==> config.mk <==
export PLATFORM = ihp-sg13g2
export DESIGN_NAME = muldiv_controller
export DESIGN_NICKNAME = d
export VERILOG_FILES = /design/src/rtl/muldiv_pkg.sv /design/src/rtl/muldiv_div_step.sv /design/src/rtl/muldiv_controller.sv
export SDC_FILE = /design/constraint.sdc
export NUM_CORES = 1
export LEC_CHECK = 0
export BUFFER_PORTS_ARGS = -buffer_cell sg13g2_buf_4
export CORE_ASPECT_RATIO = 1.75
export CORE_MARGIN = 22
export CORE_UTILIZATION = 60
export CTS_BUF_LIST = sg13g2_buf_4 sg13g2_buf_8 sg13g2_buf_16
export DETAILED_ROUTE_END_ITERATION = 10
export PLACE_DENSITY_LB_ADDON = 0.08
export SLEW_MARGIN = 25
export SYNTH_ARGS = -nofsm -noshare
export SYNTH_HDL_FRONTEND = slang
export SYNTH_HIERARCHICAL = 1
export SYNTH_SLANG_ARGS = --single-unit
==> constraint.sdc <==
create_clock -name clk -period 8.6 [get_ports clk]
set_input_delay 1.72 -clock clk [delete_from_list [all_inputs] [get_ports clk]]
set_output_delay 1.72 -clock clk [all_outputs]
set_load 0.01 [all_outputs]
==> src/rtl/muldiv_pkg.sv <==
// Shared definitions for the MULT/DIV sequencer: state encoding and default sizes.
// The optional early-out path is enabled by defining MULDIV_EARLY_OUT_EN.
package muldiv_pkg;

  localparam int WIDTH_DEF = 32;
  localparam int CNT_W_DEF = 6;

  localparam logic [2:0] ST_IDLE = 3'd0;
  localparam logic [2:0] ST_MULT = 3'd1;
  localparam logic [2:0] ST_DIV  = 3'd2;
  localparam logic [2:0] ST_FIX  = 3'd3;
  localparam logic [2:0] ST_DONE = 3'd4;
  localparam logic [2:0] ST_DZ   = 3'd5;

  typedef enum logic [2:0] {
    S_IDLE = ST_IDLE,
    S_MULT = ST_MULT,
    S_DIV  = ST_DIV,
    S_FIX  = ST_FIX,
    S_DONE = ST_DONE,
    S_DZ   = ST_DZ
  } state_t;

endpackage

==> src/rtl/muldiv_div_step.sv <==
// One restoring-division step on unsigned magnitudes: shift in the next dividend
// bit, subtract the divisor when it fits, and report the quotient bit.
module div_step
  import muldiv_pkg::*;
#(
  parameter int WIDTH = WIDTH_DEF
) (
  input  logic [WIDTH-1:0] rem,
  input  logic             din,
  input  logic [WIDTH-1:0] divisor,
  output logic [WIDTH-1:0] rem_next,
  output logic             q_bit
);

  logic [WIDTH:0]   shifted;
  logic [WIDTH-1:0] diff;

  // rem < divisor on entry, so the restored remainder always fits WIDTH bits.
  assign shifted  = {rem, din};
  assign q_bit    = (shifted >= {1'b0, divisor});
  assign diff     = shifted[WIDTH-1:0] - divisor;
  assign rem_next = q_bit ? diff : shifted[WIDTH-1:0];

endmodule

==> src/rtl/muldiv_controller.sv <==
// Iterative signed multiply (Booth radix-2) / restoring signed divide feeding Hi/Lo.
// Define MULDIV_EARLY_OUT_EN to finish zero-operand operations in one cycle.
module muldiv_controller
  import muldiv_pkg::*;
#(
  parameter int WIDTH = WIDTH_DEF,
  parameter int CNT_W = CNT_W_DEF
) (
  input  logic             clk,
  input  logic             reset,
  input  logic             start_mult,
  input  logic             start_div,
  input  logic [WIDTH-1:0] op_a,
  input  logic [WIDTH-1:0] op_b,
  output logic             busy,
  output logic             done,
  output logic             hilo_write,
  output logic             div_zero,
  output logic [WIDTH-1:0] hi_out,
  output logic [WIDTH-1:0] lo_out
);

  state_t           state_reg, state_next;
  logic [CNT_W-1:0] cnt_reg;
  logic [WIDTH:0]   acc_reg, m_reg;
  logic [WIDTH-1:0] q_reg;
  logic             qm1_reg;
  logic [WIDTH-1:0] rem_reg, dq_reg, dvs_reg;
  logic             sign_a_reg, sign_b_reg;
  logic [WIDTH-1:0] hi_reg, lo_reg;

  logic             last_step, mult_zero, div_a_zero, q_bit;
  logic [WIDTH:0]   acc_sum, acc_sh;
  logic [WIDTH-1:0] q_sh, rem_step, a_mag, b_mag;

`ifdef MULDIV_EARLY_OUT_EN
  assign mult_zero  = (op_a == '0) || (op_b == '0);
  assign div_a_zero = (op_a == '0);
`else
  assign mult_zero  = 1'b0;
  assign div_a_zero = 1'b0;
`endif

  assign last_step = (cnt_reg == CNT_W'(WIDTH - 1));
  assign a_mag     = op_a[WIDTH-1] ? -op_a : op_a;
  assign b_mag     = op_b[WIDTH-1] ? -op_b : op_b;

  // Accumulator carries one guard bit so subtracting the most negative multiplicand cannot overflow.
  always_comb begin
    acc_sum = acc_reg;
    case ({q_reg[0], qm1_reg})
      2'b01:   acc_sum = acc_reg + m_reg;
      2'b10:   acc_sum = acc_reg - m_reg;
      default: acc_sum = acc_reg;
    endcase
  end

  assign acc_sh = {acc_sum[WIDTH], acc_sum[WIDTH:1]};
  assign q_sh   = {acc_sum[0], q_reg[WIDTH-1:1]};

  div_step #(.WIDTH(WIDTH)) u_div_step (
    .rem     (rem_reg),
    .din     (dq_reg[WIDTH-1]),
    .divisor (dvs_reg),
    .rem_next(rem_step),
    .q_bit   (q_bit)
  );

  always_ff @(posedge clk) begin
    if (reset) state_reg <= S_IDLE;
    else       state_reg <= state_next;
  end

  always_comb begin
    state_next = state_reg;
    case (state_reg)
      S_IDLE: begin
        if (start_mult)     state_next = mult_zero ? S_DONE : S_MULT;
        else if (start_div) state_next = (op_b == '0) ? S_DZ : (div_a_zero ? S_DONE : S_DIV);
      end
      S_MULT:  if (last_step) state_next = S_DONE;
      S_DIV:   if (last_step) state_next = S_FIX;
      S_FIX:   state_next = S_DONE;
      S_DONE:  state_next = S_IDLE;
      S_DZ:    state_next = S_IDLE;
      default: state_next = S_IDLE;
    endcase
  end

  always_ff @(posedge clk) begin
    if (reset) begin
      cnt_reg    <= '0;
      acc_reg    <= '0;
      m_reg      <= '0;
      q_reg      <= '0;
      qm1_reg    <= 1'b0;
      rem_reg    <= '0;
      dq_reg     <= '0;
      dvs_reg    <= '0;
      sign_a_reg <= 1'b0;
      sign_b_reg <= 1'b0;
      hi_reg     <= '0;
      lo_reg     <= '0;
    end else begin
      case (state_reg)
        S_IDLE: begin
          if (start_mult) begin
            cnt_reg <= '0;
            acc_reg <= '0;
            q_reg   <= op_a;
            qm1_reg <= 1'b0;
            m_reg   <= {op_b[WIDTH-1], op_b};
            if (mult_zero) begin
              hi_reg <= '0;
              lo_reg <= '0;
            end
          end else if (start_div) begin
            cnt_reg    <= '0;
            rem_reg    <= '0;
            dq_reg     <= a_mag;
            dvs_reg    <= b_mag;
            sign_a_reg <= op_a[WIDTH-1];
            sign_b_reg <= op_b[WIDTH-1];
            if ((op_b != '0) && div_a_zero) begin
              hi_reg <= '0;
              lo_reg <= '0;
            end
          end
        end
        S_MULT: begin
          acc_reg <= acc_sh;
          q_reg   <= q_sh;
          qm1_reg <= q_reg[0];
          cnt_reg <= cnt_reg + 1'b1;
          if (last_step) begin
            hi_reg <= acc_sh[WIDTH-1:0];
            lo_reg <= q_sh;
          end
        end
        S_DIV: begin
          rem_reg <= rem_step;
          dq_reg  <= {dq_reg[WIDTH-2:0], q_bit};
          cnt_reg <= cnt_reg + 1'b1;
        end
        S_FIX: begin
          lo_reg <= (sign_a_reg ^ sign_b_reg) ? -dq_reg : dq_reg;
          hi_reg <= sign_a_reg ? -rem_reg : rem_reg;
        end
        default: ;
      endcase
    end
  end

  assign busy       = (state_reg == S_MULT) || (state_reg == S_DIV) || (state_reg == S_FIX);
  assign done       = (state_reg == S_DONE);
  assign hilo_write = (state_reg == S_DONE);
  assign div_zero   = (state_reg == S_DZ);
  assign hi_out     = hi_reg;
  assign lo_out     = lo_reg;

endmodule

# Word-level counts from Yosys, hierarchy flattened
# Cells that the tools add are included.
[totals]
register_bits = 269
output_inout_bits = 68
word_cells = 85
[classes]
eq_ne = 14
reduce_logical = 16
magnitude_cmp = 1
n_addsub = 8
muxes = 31
bitwise = 2
[ops]
columns = ["operator", "n"]
rows = [
  ["two-way mux 32 bit", 12],
  ["case mux 32 bit (2 select lines)", 5],
  ["case mux 33 bit (2 select lines)", 2],
  ["negation 32 bit", 4],
  ["adder 33 bit", 1],
  [">= comparator 33 x 32 -> 1 bit", 1],
  ["two-way mux 33 bit", 1],
  ["subtractor 33 bit", 1],
  ["logical NOT 32 bit", 1],
  ["subtractor 32 bit", 1],
  ["two-way mux 3 bit", 5],
  ["two-way mux 6 bit", 2],
  ["case mux 3 bit (4 select lines)", 1],
  ["case mux 6 bit (2 select lines)", 1],
  ["!= test 2 bit, second input constant", 5],
  ["AND reduction 3 bit", 3],
  ["AND reduction 2 bit", 4],
  ["nonzero test 2 bit", 4],
  ["adder 6 x 1 -> 6 bit, second input constant", 1],
  ["== test 3 x 2 -> 1 bit, second input constant", 2],
  ["== test 3 bit, second input constant", 2],
  ["== test 6 x 5 -> 1 bit, second input constant", 1],
  ["== test 3 x 1 -> 1 bit, second input constant", 1],
  ["logical NOT 3 bit", 1],
  ["other kinds (9)", 10],
]

# Logic depth before layout (Yosys ltp)
# Gate-level depths: netlist of the first run.
[logic_depth]
depth_word = 5
mapped_depth = 27

# By module
# The synthesis of the first run kept the hierarchy.
[modules_own_cells]
columns = ["module", "area_each_um2", "instances", "cells_each", "seq_area_each_um2"]
rows = [
  ["muldiv_controller", 34959.4, 1, 2592, 13129.0],
  ["div_step", 4733.7, 1, 441, 0.0],
]

# Worst setup path after synthesis of the first run
# Ideal clock, no wire load.
[synth_timing]
path_kind = "input port to flip-flop"
start = "input op_b[0]"
end = "register state_reg[0]"
required_time_ns = 8.474
arrival_time_ns = 4.103
n_path_buf = 3
path_stages = 22
path_slack_ns = 4.370
setup_ns = 0.126
cell_sequence = "buf_2 nor4_1 and4_1 nand2b_2 nor3_2 nand2b_1 or4_1 buf_1 or4_1 buf_2 nor3_2 nand2b_1 nor3_2 nand2b_1 nor3_1 nand2b_1 nor3_2 nand2_2 nor3_2 nor2b_1 or4_1 a21oi_1"
[synth_via]
elab_chain_cells = 5
[synth_rtl]
columns = ["item", "line", "rtl"]
rows = [
  ["from (decl)", "muldiv_controller.sv:14", "input logic [WIDTH-1:0] op_b,"],
  ["logical NOT 32 bit", "muldiv_controller.sv:79", "else if (start_div) state_next = (op_b == '0) ? S_DZ : (div_a_zero ? S_DONE : S_DIV);"],
  ["two-way mux 3 bit (2 in series)", "muldiv_controller.sv:79", ""],
  ["two-way mux 3 bit", "muldiv_controller.sv:78", "if (start_mult) state_next = mult_zero ? S_DONE : S_MULT;"],
  ["case mux 3 bit (4 select lines)", "muldiv_controller.sv:76", "case (state_reg)"],
  ["to (signal assigned)", "muldiv_controller.sv:71", "else state_reg <= state_next;"],
  ["to (decl)", "muldiv_controller.sv:23", "state_t state_reg, state_next;"],
]
# No other way between the ends. The select of a mux whose other input is x is not followed.
# A chain may end at the register's enable or synchronous reset.

# Final worst setup path of the first run
# Ends and elaborated chain as after synthesis.

==> results.toml, run 1 <==
[status]
status = "finished, final reports clean"

[global_routing]
grt_pass1_vias = 20465
antenna_found_initial = 0
track_usage_pct = 13.6
grt_max_degree = 9
grt_overflow = 0
grt_pass1_wl_um = 146000

[clock_network]
cts.htree.levels = 3
clock-sinks = 268
cts_tree = "built"
clockBufferDepth = 3
post-cts-setup-buffers = 0
clk_pin_slew_worst_paths_ps = 20
cts_resized = 0
insertion_delay_ps = 280
cts_buffers = 43
holdBufCountCts = 0
root_buffer = "buf_16"

[timing]
fanout_violations = 0
hold_viol = 0
clock_skew_ps = 9.33
fin_setup_tns_ps = 0
setup_slack_ps = 4140
period_minus_slack_ps = 4460
rsz0062_at_grt = "false"
drv_slew = 0
setup_viol = 0
period_share_pct = 51.9
slew_headroom_pct = 74.4
fmax_ghz = 0.224
tightest_slew_ps = 642

[pwr]
switchingPower_w = 0.00200
p_int_w = 0.00367
pwr-share-comb_pct = 40.9
power.density_mw_per_mm2 = 128
power_w = 0.00567
vdd_ir_drop_max_uv = 2430
swShare_pct = 35.3
seqPwrFrac_pct = 37.2
p_leak_nw = 1510
p_clk_share_pct = 22.0

[run]
drv_cap = 0

[floorplan]
rows = 89
initial_core_util_pct = 60.8
taps = 0
io_pins = 136
die_w_um = 238
die_h_um = 384
core-area_mm2 = 0.0652
die_area_mm2 = 0.0916

[synth]
synth_area_per_cell_um2 = 13.1
yosysWarnings = 4
ys_ff_latch = 268
synth_cells = 3033
syn_area_mm2 = 0.0397
synth_seq_area_share_pct = 33.1
ys_types = 41
yosys_most_used_dff = "dfrbpq_1"

[setup_path]
reg2reg_slack_ps = 4620
cp_data_arrival_time_ps = 4610
crit_required_ps = 8740
cp_cell_sequence = "buf_4 -> nor4_1 -> and4_1 -> nand2b_2 -> nor3_2 -> nand2b_1 -> or4_1 -> or4_1 -> nor3_2 -> nand2b_1 -> nor3_2 -> nand2b_1 -> nor3_1 -> nand2b_1 -> nor3_2 -> nand2_2 -> nor3_2 -> nor2b_1 -> or4_1 -> a21oi_1"
r2r-start = "m_reg[2]"
worstRegToRegCells = 20
critPathLaunch = "op_b[0]"
endpoint_kind = "register"
cp_common_cell = "nor3_2"
slowest_stage = "nor4_1"
startpoint_type = "input port"
r2r_end = "hi_out[26]"
cp_max_fo = 6
path_class = "in2reg"
critPathMaxStageDelay_ps = 270

[min_path]
min_path_type = "reg2reg"
min_from = "hi_out[4]"
min_to = "hi_out[4]"
hold_depth = 2

[layout]
drive_gt1_share_pct = 7.14
antenna_cells = 0
final_common_cell = "nand2_1"
fin_util_pct = 68.0
instances_no_fill = 3375
areaGrowthSynthToFinish_pct = 11.8
fin_nets = 3438
layout_common_cells = "nand2_1 (364), a21oi_1 (328), nor2_1 (322), dfrbpq_1 (268), tiehi (268)"

[drt]
drt_wl_total_um = 96600
dr_wl_metal4_um = 11200
drc = 0
dr_wl_metal3_um = 34700
wl_metal2_um = 50600
firstDrtPassIters = 6
drt_iter0_drc = 1902
vias_per_cell = 6.62
wl_per_cell_um = 28.6
vias = 22334
ant_nets = 0

[placed_design]
post-place-ws_ps = 3930
place_inst = 3325
dpl.hpwl_um = 79000
portBuffers = 135
place_congestion = 0.549
worst max path at each step:
stage | to | slack [ps] | cells after the start
5_1_grt | state_reg[0] | 3970 | 20
6_report | state_reg[0] | 4140 | 20
2_1_floorplan | state_reg[0] | 4370 | 22
3_3_place_gp | state_reg[0] | 4090 | 20
3_5_place_dp | state_reg[0] | 3930 | 20
4_1_cts | state_reg[0] | 4240 | 20
synthesized netlist by cell type, types with 18 or more instances:
master	instances	share of area, %
a21o_1	32	1.0
a21oi_1	328	7.5
a221oi_1	41	1.5
a22oi_1	63	1.7
and2_1	72	1.6
and3_1	18	0.58
buf_1	276	5.0
buf_2	33	0.75
buf_4	28	1.0
dfrbpq_1	268	33
inv_1	92	1.3
mux2_1	37	1.7
nand2_1	364	6.7
nand2b_1	66	1.5
nand3_1	131	3.0
nand4_1	35	0.96
nor2_1	322	5.9
nor2b_1	62	1.4
nor3_1	111	2.5
nor4_1	23	0.63
o21ai_1	207	4.7
or2_1	31	0.71
xnor2_1	216	7.9
xor2_1	60	2.2
critical path: cells and delay by family:
| kind | cells | cell delay (ps) |
|---|---|---|
| and+or+nand+nor | 18 | 2740 |
| buffers and inverters | 1 | 80 |
| AOI/OAI and AO/OA | 1 | 80 |
metrics by stage:
stage               hold slack [ps]  instance area (µm²)
floorplan                       281                41600
global placement                290                42100
detailed placement              298                42100
CTS                             305                44400
global route                    317                44400
finish                          302                44400
cell type report:
cell class                 instances  area [µm²]
fill                            3420       20900
inverter                          93         508
clock inverter                     1        10.9
multi-input combinational       2316       22800
sequential                       268       13100
timing repair buffer             380        3740
tie                              268        1950
clock buffer                      49        2220
power by group through the flow:
stage               registers (W)  clock network (W)  logic (W)
floorplan                 0.00202                  0    0.00194
global placement          0.00211                  0    0.00221
detailed placement        0.00212                  0    0.00226
CTS                       0.00211            0.00125    0.00228
global route              0.00213            0.00130    0.00254
finish                    0.00211            0.00124    0.00232
cells by family (layout without fill, tap and decap cells):
group	count (synthesis)	in the layout	share of synthesized area, %
buffers and inverters	448	523	9.45
DFF	268	268	33.1
xor gates and xnor gates	276	276	10.1
AOI/OAI and AO/OA	680	680	16.8
muxes	37	37	1.69
other	1	268	0.0183
and+or+nand+nor	1323	1323	28.9
routing by layer:
metal | up-vias | track usage [%] | part of all wire [%]
Metal5 | - | 0 | 0.12
Metal2 | 10237 | 38.1 | 52
Metal4 | 17 | 2.17 | 12
Metal1 | 10773 | - | -
Metal3 | 1307 | 17.0 | 36
(Power assumes the default switching activity.)
==> run 2: changes to the inputs <==
--- a/config.mk
+++ b/config.mk
@@ -5,6 +5,7 @@
 export SDC_FILE = /design/constraint.sdc
 export NUM_CORES = 1
 export LEC_CHECK = 0
+export ABC_AREA = 1
 export BUFFER_PORTS_ARGS = -buffer_cell sg13g2_buf_4
 export CORE_ASPECT_RATIO = 1.75
 export CORE_MARGIN = 22
==> constraint.sdc (replaced) <==
create_clock -name clk -period 4.42 [get_ports clk]
set_input_delay 0.884 -clock clk [delete_from_list [all_inputs] [get_ports clk]]
set_output_delay 0.884 -clock clk [all_outputs]
set_load 0.01 [all_outputs]
==> run 2 against run 1 <==
Net effect: flip-flop and latch count stayed put; hold slack got worse by 15 ps; first-iteration DRC count fell by 35%; largest cell class unchanged; area after synthesis down 14%; combinational power increased to 2.8 times the previous value; utilization is 1.4 points higher; clock skew decreased by 4.1 ps; wire length down 21%; worst setup slack lost 3500 ps; via count fell by 18%; largest power group unchanged.
==> results.toml, run 2 <==
[setup_path]
path_class = "reg2reg"
cp_data_arrival_time_ps = 3970
endpoint_kind = "register"
r2r-start = "q_reg[0]"
r2r_end = "acc_reg[28]"
crit_family = "simple AND/OR/NAND/NOR gates"
cp_max_fo = 8
reg2reg_slack_ps = 590
path_buf_inv = 1
cp_common_cell = "nand2_1"
endpoint = "acc_reg[28]"
startpoint_type = "register"
critPathMaxStageDelay_ps = 220
worstRegToRegCells = 36
slowest_stage = "dfrbpq_1"
crit_required_ps = 4560
path_depth = 36
critPathLaunch = "q_reg[0]"

[clock_network]
post-cts-setup-buffers = 0
root_buffer = "buf_16"
holdBufCountCts = 0
cts.htree.levels = 3
clockBufferDepth = 3
cts_buffers = 43
clk_pin_slew_worst_paths_ps = 20
cts_tree = "built"
cts_resized = 0
clock-sinks = 268
insertion_delay_ps = 270

[layout]
layout_common_cells = "a21oi_1 (425), nand2_1 (291), dfrbpq_1 (268), tiehi (268), o21ai_1 (256)"
multiInputGateArea_mm2 = 0.0171
antenna_cells = 0
areaGrowthSynthToFinish_pct = 14.8
fin_nets = 3058
seqCellArea_mm2 = 0.0131
instances_no_fill = 2995
drive_gt1_share_pct = 11.1
fin_area_mm2 = 0.0392
num-fill-cells = 2933
final_common_cell = "a21oi_1"

[placed_design]
post-place-ws_ps = 406
placed_cell_area_mm2 = 0.0369
place_inst = 2945
portBuffers = 135
place_congestion = 0.570
dpl.hpwl_um = 62600

[floorplan]
core-area_mm2 = 0.0565
die_area_mm2 = 0.0806
io_pins = 136
initial_core_util_pct = 60.4
rows = 83
die_h_um = 360
die_w_um = 224
taps = 0

[synth]
yosysWarnings = 4
yosysMostFrequentCell = "a21oi_1"
ys_types = 36
synth_area_leaders = "dfrbpq_1 (38%), a21oi_1 (11%), o21ai_1 (6.8%)"
synth_top_cell_area_share_pct = 38.5
synth_seq_area_share_pct = 38.5
synth_cells = 2547
ys_ff_latch = 268
synth_area_leader_cell = "dfrbpq_1"
yosys_most_used_dff = "dfrbpq_1"
synth_area_per_cell_um2 = 13.4
syn_area_mm2 = 0.0341
synth_common_cells = "a21oi_1 (425), nand2_1 (291), dfrbpq_1 (268), o21ai_1 (256), inv_1 (237)"

[timing]
fin_setup_tns_ps = 0
clock_skew_ps = 5.27
fanout_violations = 0
period_minus_slack_ps = 3830
slew_headroom_pct = 69.3
period_share_pct = 86.6
rsz0062_at_grt = "false"
setup_slack_ps = 591
hold_viol = 0
setup_viol = 0
fmax_ghz = 0.261
drv_slew = 0
tightest_slew_ps = 769

[global_routing]
grt_overflow = 0
grt_max_degree = 9
track_usage_pct = 12.5
antenna_found_initial = 0
grt_pass1_wl_um = 117000
grt_pass1_vias = 16877

[min_path]
min_path_type = "reg2reg"

[run]
drv_cap = 0

[drt]
firstDrtPassIters = 5
vias = 18375
ant_nets = 0
drt_iter0_drc = 1231
drc = 0
vias_per_cell = 6.14
wl_per_cell_um = 25.6
drt_wl_total_um = 76700

[pwr]
vdd_ir_drop_max_uv = 9240
power.density_mw_per_mm2 = 337
p_leak_nw = 1280

[status]
status = "finished, final reports clean"
-- run 2: per-stage QoR --
step | utilization [%] | hold WS (ps) | power [W]
floorplan | - | 270 | 0.0101
global placement | 65.4 | 280 | 0.0105
detailed placement | 65.4 | 282 | 0.0107
CTS | 69.4 | 289 | 0.0132
global route | 69.4 | 311 | 0.0140
finish | 69.4 | 287 | 0.0132
-- run 2: report_power, final --
part | switching (W) | internal [W] | total, W
clock | 0.000785 | 0.00161 | 0.00240
sequential | 0.000353 | 0.00405 | 0.00440
combinational | 0.00419 | 0.00220 | 0.00639
total | 0.00533 | 0.00786 | 0.0132
-- run 2: metal layers --
metal | wire length (µm) | GRT usage, %
Metal4 | 5860 | 0.760
Metal5 | 21 | 0
Metal2 | 42300 | 35.8
Metal3 | 28500 | 15.8
-- run 2: cell type report --
class / instances / area share [%]
clock inverter: 1 / 0.0278
multi-input combinational: 1826 / 43.6
timing repair buffer: 325 / 8.52
tie: 268 / 4.96
inverter: 258 / 3.74
sequential: 268 / 33.5
clock buffer: 49 / 5.67
-- run 2: how the worst min path moves through the flow --
stage | startpoint | to | slack, ps | cells after the start
floorplan | cnt_reg[2] | cnt_reg[2] | 270 | 2
global placement | cnt_reg[3] | cnt_reg[3] | 280 | 2
detailed placement | cnt_reg[2] | cnt_reg[2] | 280 | 2
CTS | cnt_reg[2] | cnt_reg[2] | 290 | 2
global route | cnt_reg[4] | cnt_reg[4] | 310 | 2
finish | cnt_reg[2] | cnt_reg[2] | 290 | 2
-- run 2: worst register-to-register path: cells and delay by family, from the launching register on --
kind | cells | stage delay, ps
AO/OA/AOI/OAI | 5 | 610
flip-flops | 1 | 220
buffers and inverters | 1 | 190
AND/OR/NAND/NOR | 28 | 2380
XOR/XNOR | 2 | 300
-- run 2: cells by family (layout without fill, tap and decap cells) --
family                 count (synthesis)  count (layout)  share of synthesized area (%)
flip-flops                           268             268                           38.5
buffers and inverters                452             633                           11.5
AND/OR/NAND/NOR                      894             894                           22.3
other                                  1             268                         0.0213
AO/OA/AOI/OAI                        794             794                           21.9
XOR/XNOR                             138             138                           5.87
==> run 3: changes to the inputs <==
--- a/config.mk
+++ b/config.mk
@@ -13,6 +13,7 @@
 export CTS_BUF_LIST = sg13g2_buf_4 sg13g2_buf_8 sg13g2_buf_16
 export DETAILED_ROUTE_END_ITERATION = 10
 export PLACE_DENSITY_LB_ADDON = 0.08
+export RECOVER_POWER = 100
 export SLEW_MARGIN = 25
 export SYNTH_ARGS = -nofsm -noshare
 export SYNTH_HDL_FRONTEND = slang
==> run 3 against run 2 <==
Net effect: die area unchanged; clock power about the same; combinational power decreased by 3.9%.
==> results.toml, run 3 (synthesis results as in run 2) <==
[timing]
slew_headroom_pct = 72.1
drv_slew = 0
period_share_pct = 89.5
hold_viol = 0
rsz0062_at_grt = "false"
clock_skew_ps = 4.91
period_minus_slack_ps = 3950
fmax_ghz = 0.253
fanout_violations = 0
tightest_slew_ps = 699
setup_viol = 0
fin_setup_tns_ps = 0

[global_routing]
grt_pass1_vias = 16877
grtUsagemetal4_pct = 0.760
grt_max_degree = 9
track_usage_pct = 12.5
globalRoutemetal2Util_pct = 35.8
grt_busiest_layer = "Metal2"
antenna_found_initial = 0
grt_pass1_wl_um = 117000
grt_overflow = 0
grt_use_metal3_pct = 15.8

[placed_design]
dpl.hpwl_um = 62600
place_congestion = 0.570
portBuffers = 135
place_inst = 2945
placed_cell_area_mm2 = 0.0369

[layout]
final_common_cell = "a21oi_1"
areaGrowthSynthToFinish_pct = 13.3
instances_no_fill = 2995
fin_nets = 3058
layout_common_cells = "a21oi_1 (425), nand2_1 (320), dfrbpq_1 (268), tiehi (268), o21ai_1 (256)"
fin_util_pct = 68.5
antenna_cells = 0
fin_area_mm2 = 0.0387
drive_gt1_share_pct = 7.28

[setup_path]
crit_required_ps = 4560
slowest_stage = "nor4_1"
cp_data_arrival_time_ps = 4090
crit_family = "simple AND/OR/NAND/NOR gates"
r2r_end = "lo_out[31]"
r2r-start = "dq_reg[0]"
cp_max_fo = 3
reg2reg_slack_ps = 490
cp_common_cell = "inv_1"
worstRegToRegCells = 36
endpoint_kind = "register"
path_class = "in2reg"
startpoint_type = "input port"
path_buf_inv = 9
critPathMaxStageDelay_ps = 240

[clock_network]
clk_pin_slew_worst_paths_ps = 30
root_buffer = "buf_16"
cts_resized = 0
post-cts-setup-buffers = 0
clockBufferDepth = 3
cts.htree.levels = 3
insertion_delay_ps = 270
cts_buffers = 43
clock-sinks = 268
cts_tree = "built"
holdBufCountCts = 0

[floorplan]
rows = 83
die_w_um = 224
taps = 0
initial_core_util_pct = 60.4
core-area_mm2 = 0.0565
die_area_mm2 = 0.0806
io_pins = 136
die_h_um = 360

[drt]
vias_per_cell = 6.13
dr_wl_metal3_um = 28700
dr_wl_metal4_um = 5550
drt_iter0_drc = 1280
ant_nets = 0
firstDrtPassIters = 5
drc = 0
vias = 18352
wl_metal2_um = 42700
drt_wl_total_um = 77000
wl_per_cell_um = 25.7

[pwr]
pwr-share-comb_pct = 47.5
swShare_pct = 40.2
power.density_mw_per_mm2 = 335
switchingPower_w = 0.00520
p_clk_share_pct = 18.6
seqPwrFrac_pct = 34.0
vdd_ir_drop_max_uv = 7790
p_int_w = 0.00774
p_leak_nw = 1280

[min_path]
min_path_type = "reg2reg"
min_to = "cnt_reg[2]"
min_from = "cnt_reg[2]"
hold_depth = 2

[run]
drv_cap = 0

[status]
status = "finished, final reports clean"
==> run 3: cell count changes in the layout (fill, tap and decap cells not counted), moves of 4 or more <==
cell           delta
buf_4            -71
buf_1            +46
nand2_1          +29
nand2_2          -29
dlygate4sd2_1    +25
nor2_1            +4
nor2_2            -4
nor3_1            +4
nor3_2            -4
==> run 3: tightest hold or removal path, delay by kind of cell, from the launching register on <==
family             cells  cell delay, ps
DFF                    1             170
and+or+nand+nor        1              40
AOI/OAI and AO/OA      1              40
==> run 3: how the worst max path moves through the flow <==
stage | depth (start not counted) | start | slack [ps] | to
after global placement | 34 | op_b[2] | 520 | state_reg[0]
after floorplan | 33 | op_b[2] | 990 | state_reg[0]
after CTS | 34 | m_reg[0] | 630 | hi_out[31]
final | 34 | op_b[2] | 470 | state_reg[0]
after global routing | 34 | m_reg[0] | 100 | acc_reg[31]
after detailed placement | 34 | op_b[2] | 410 | state_reg[0]
==> run 3: power by group through the flow <==
stage | Sequential (W) | Clock (W) | Combinational, W
floorplan | 0.00429 | 0 | 0.00576
global placement | 0.00441 | 0 | 0.00613
detailed placement | 0.00443 | 0 | 0.00630
CTS | 0.00440 | 0.00241 | 0.00634
global route | 0.00445 | 0.00250 | 0.00684
finish | 0.00440 | 0.00240 | 0.00614
==> run 3: metal layers <==
layer   vias to the layer above  share of wire [%]
Metal3                      780                 37
Metal1                     9261                  -
Metal2                     8309                 55
Metal5                        -              0.012
Metal4                        2                7.2
==> run 3: stage by stage <==
stage | hold WS (ps) | power, W | setup slack [ps]
floorplan | 270 | 0.0101 | 986
detailed placement | 282 | 0.0107 | 406
CTS | 289 | 0.0132 | 632
global route | 311 | 0.0138 | 100
global placement | 280 | 0.0105 | 519
finish | 287 | 0.0129 | 466
==> run 3: final cells by class <==
class                           instances  area, µm²
Fill cell                            2999      17800
Multi-Input combinational cell       1826      16900
Sequential cell                       268      13100
Timing Repair Buffer                  325       3000
Clock buffer                           49       2220
Tie cell                              268       1950
Inverter                              258       1460
Clock inverter                          1       10.9
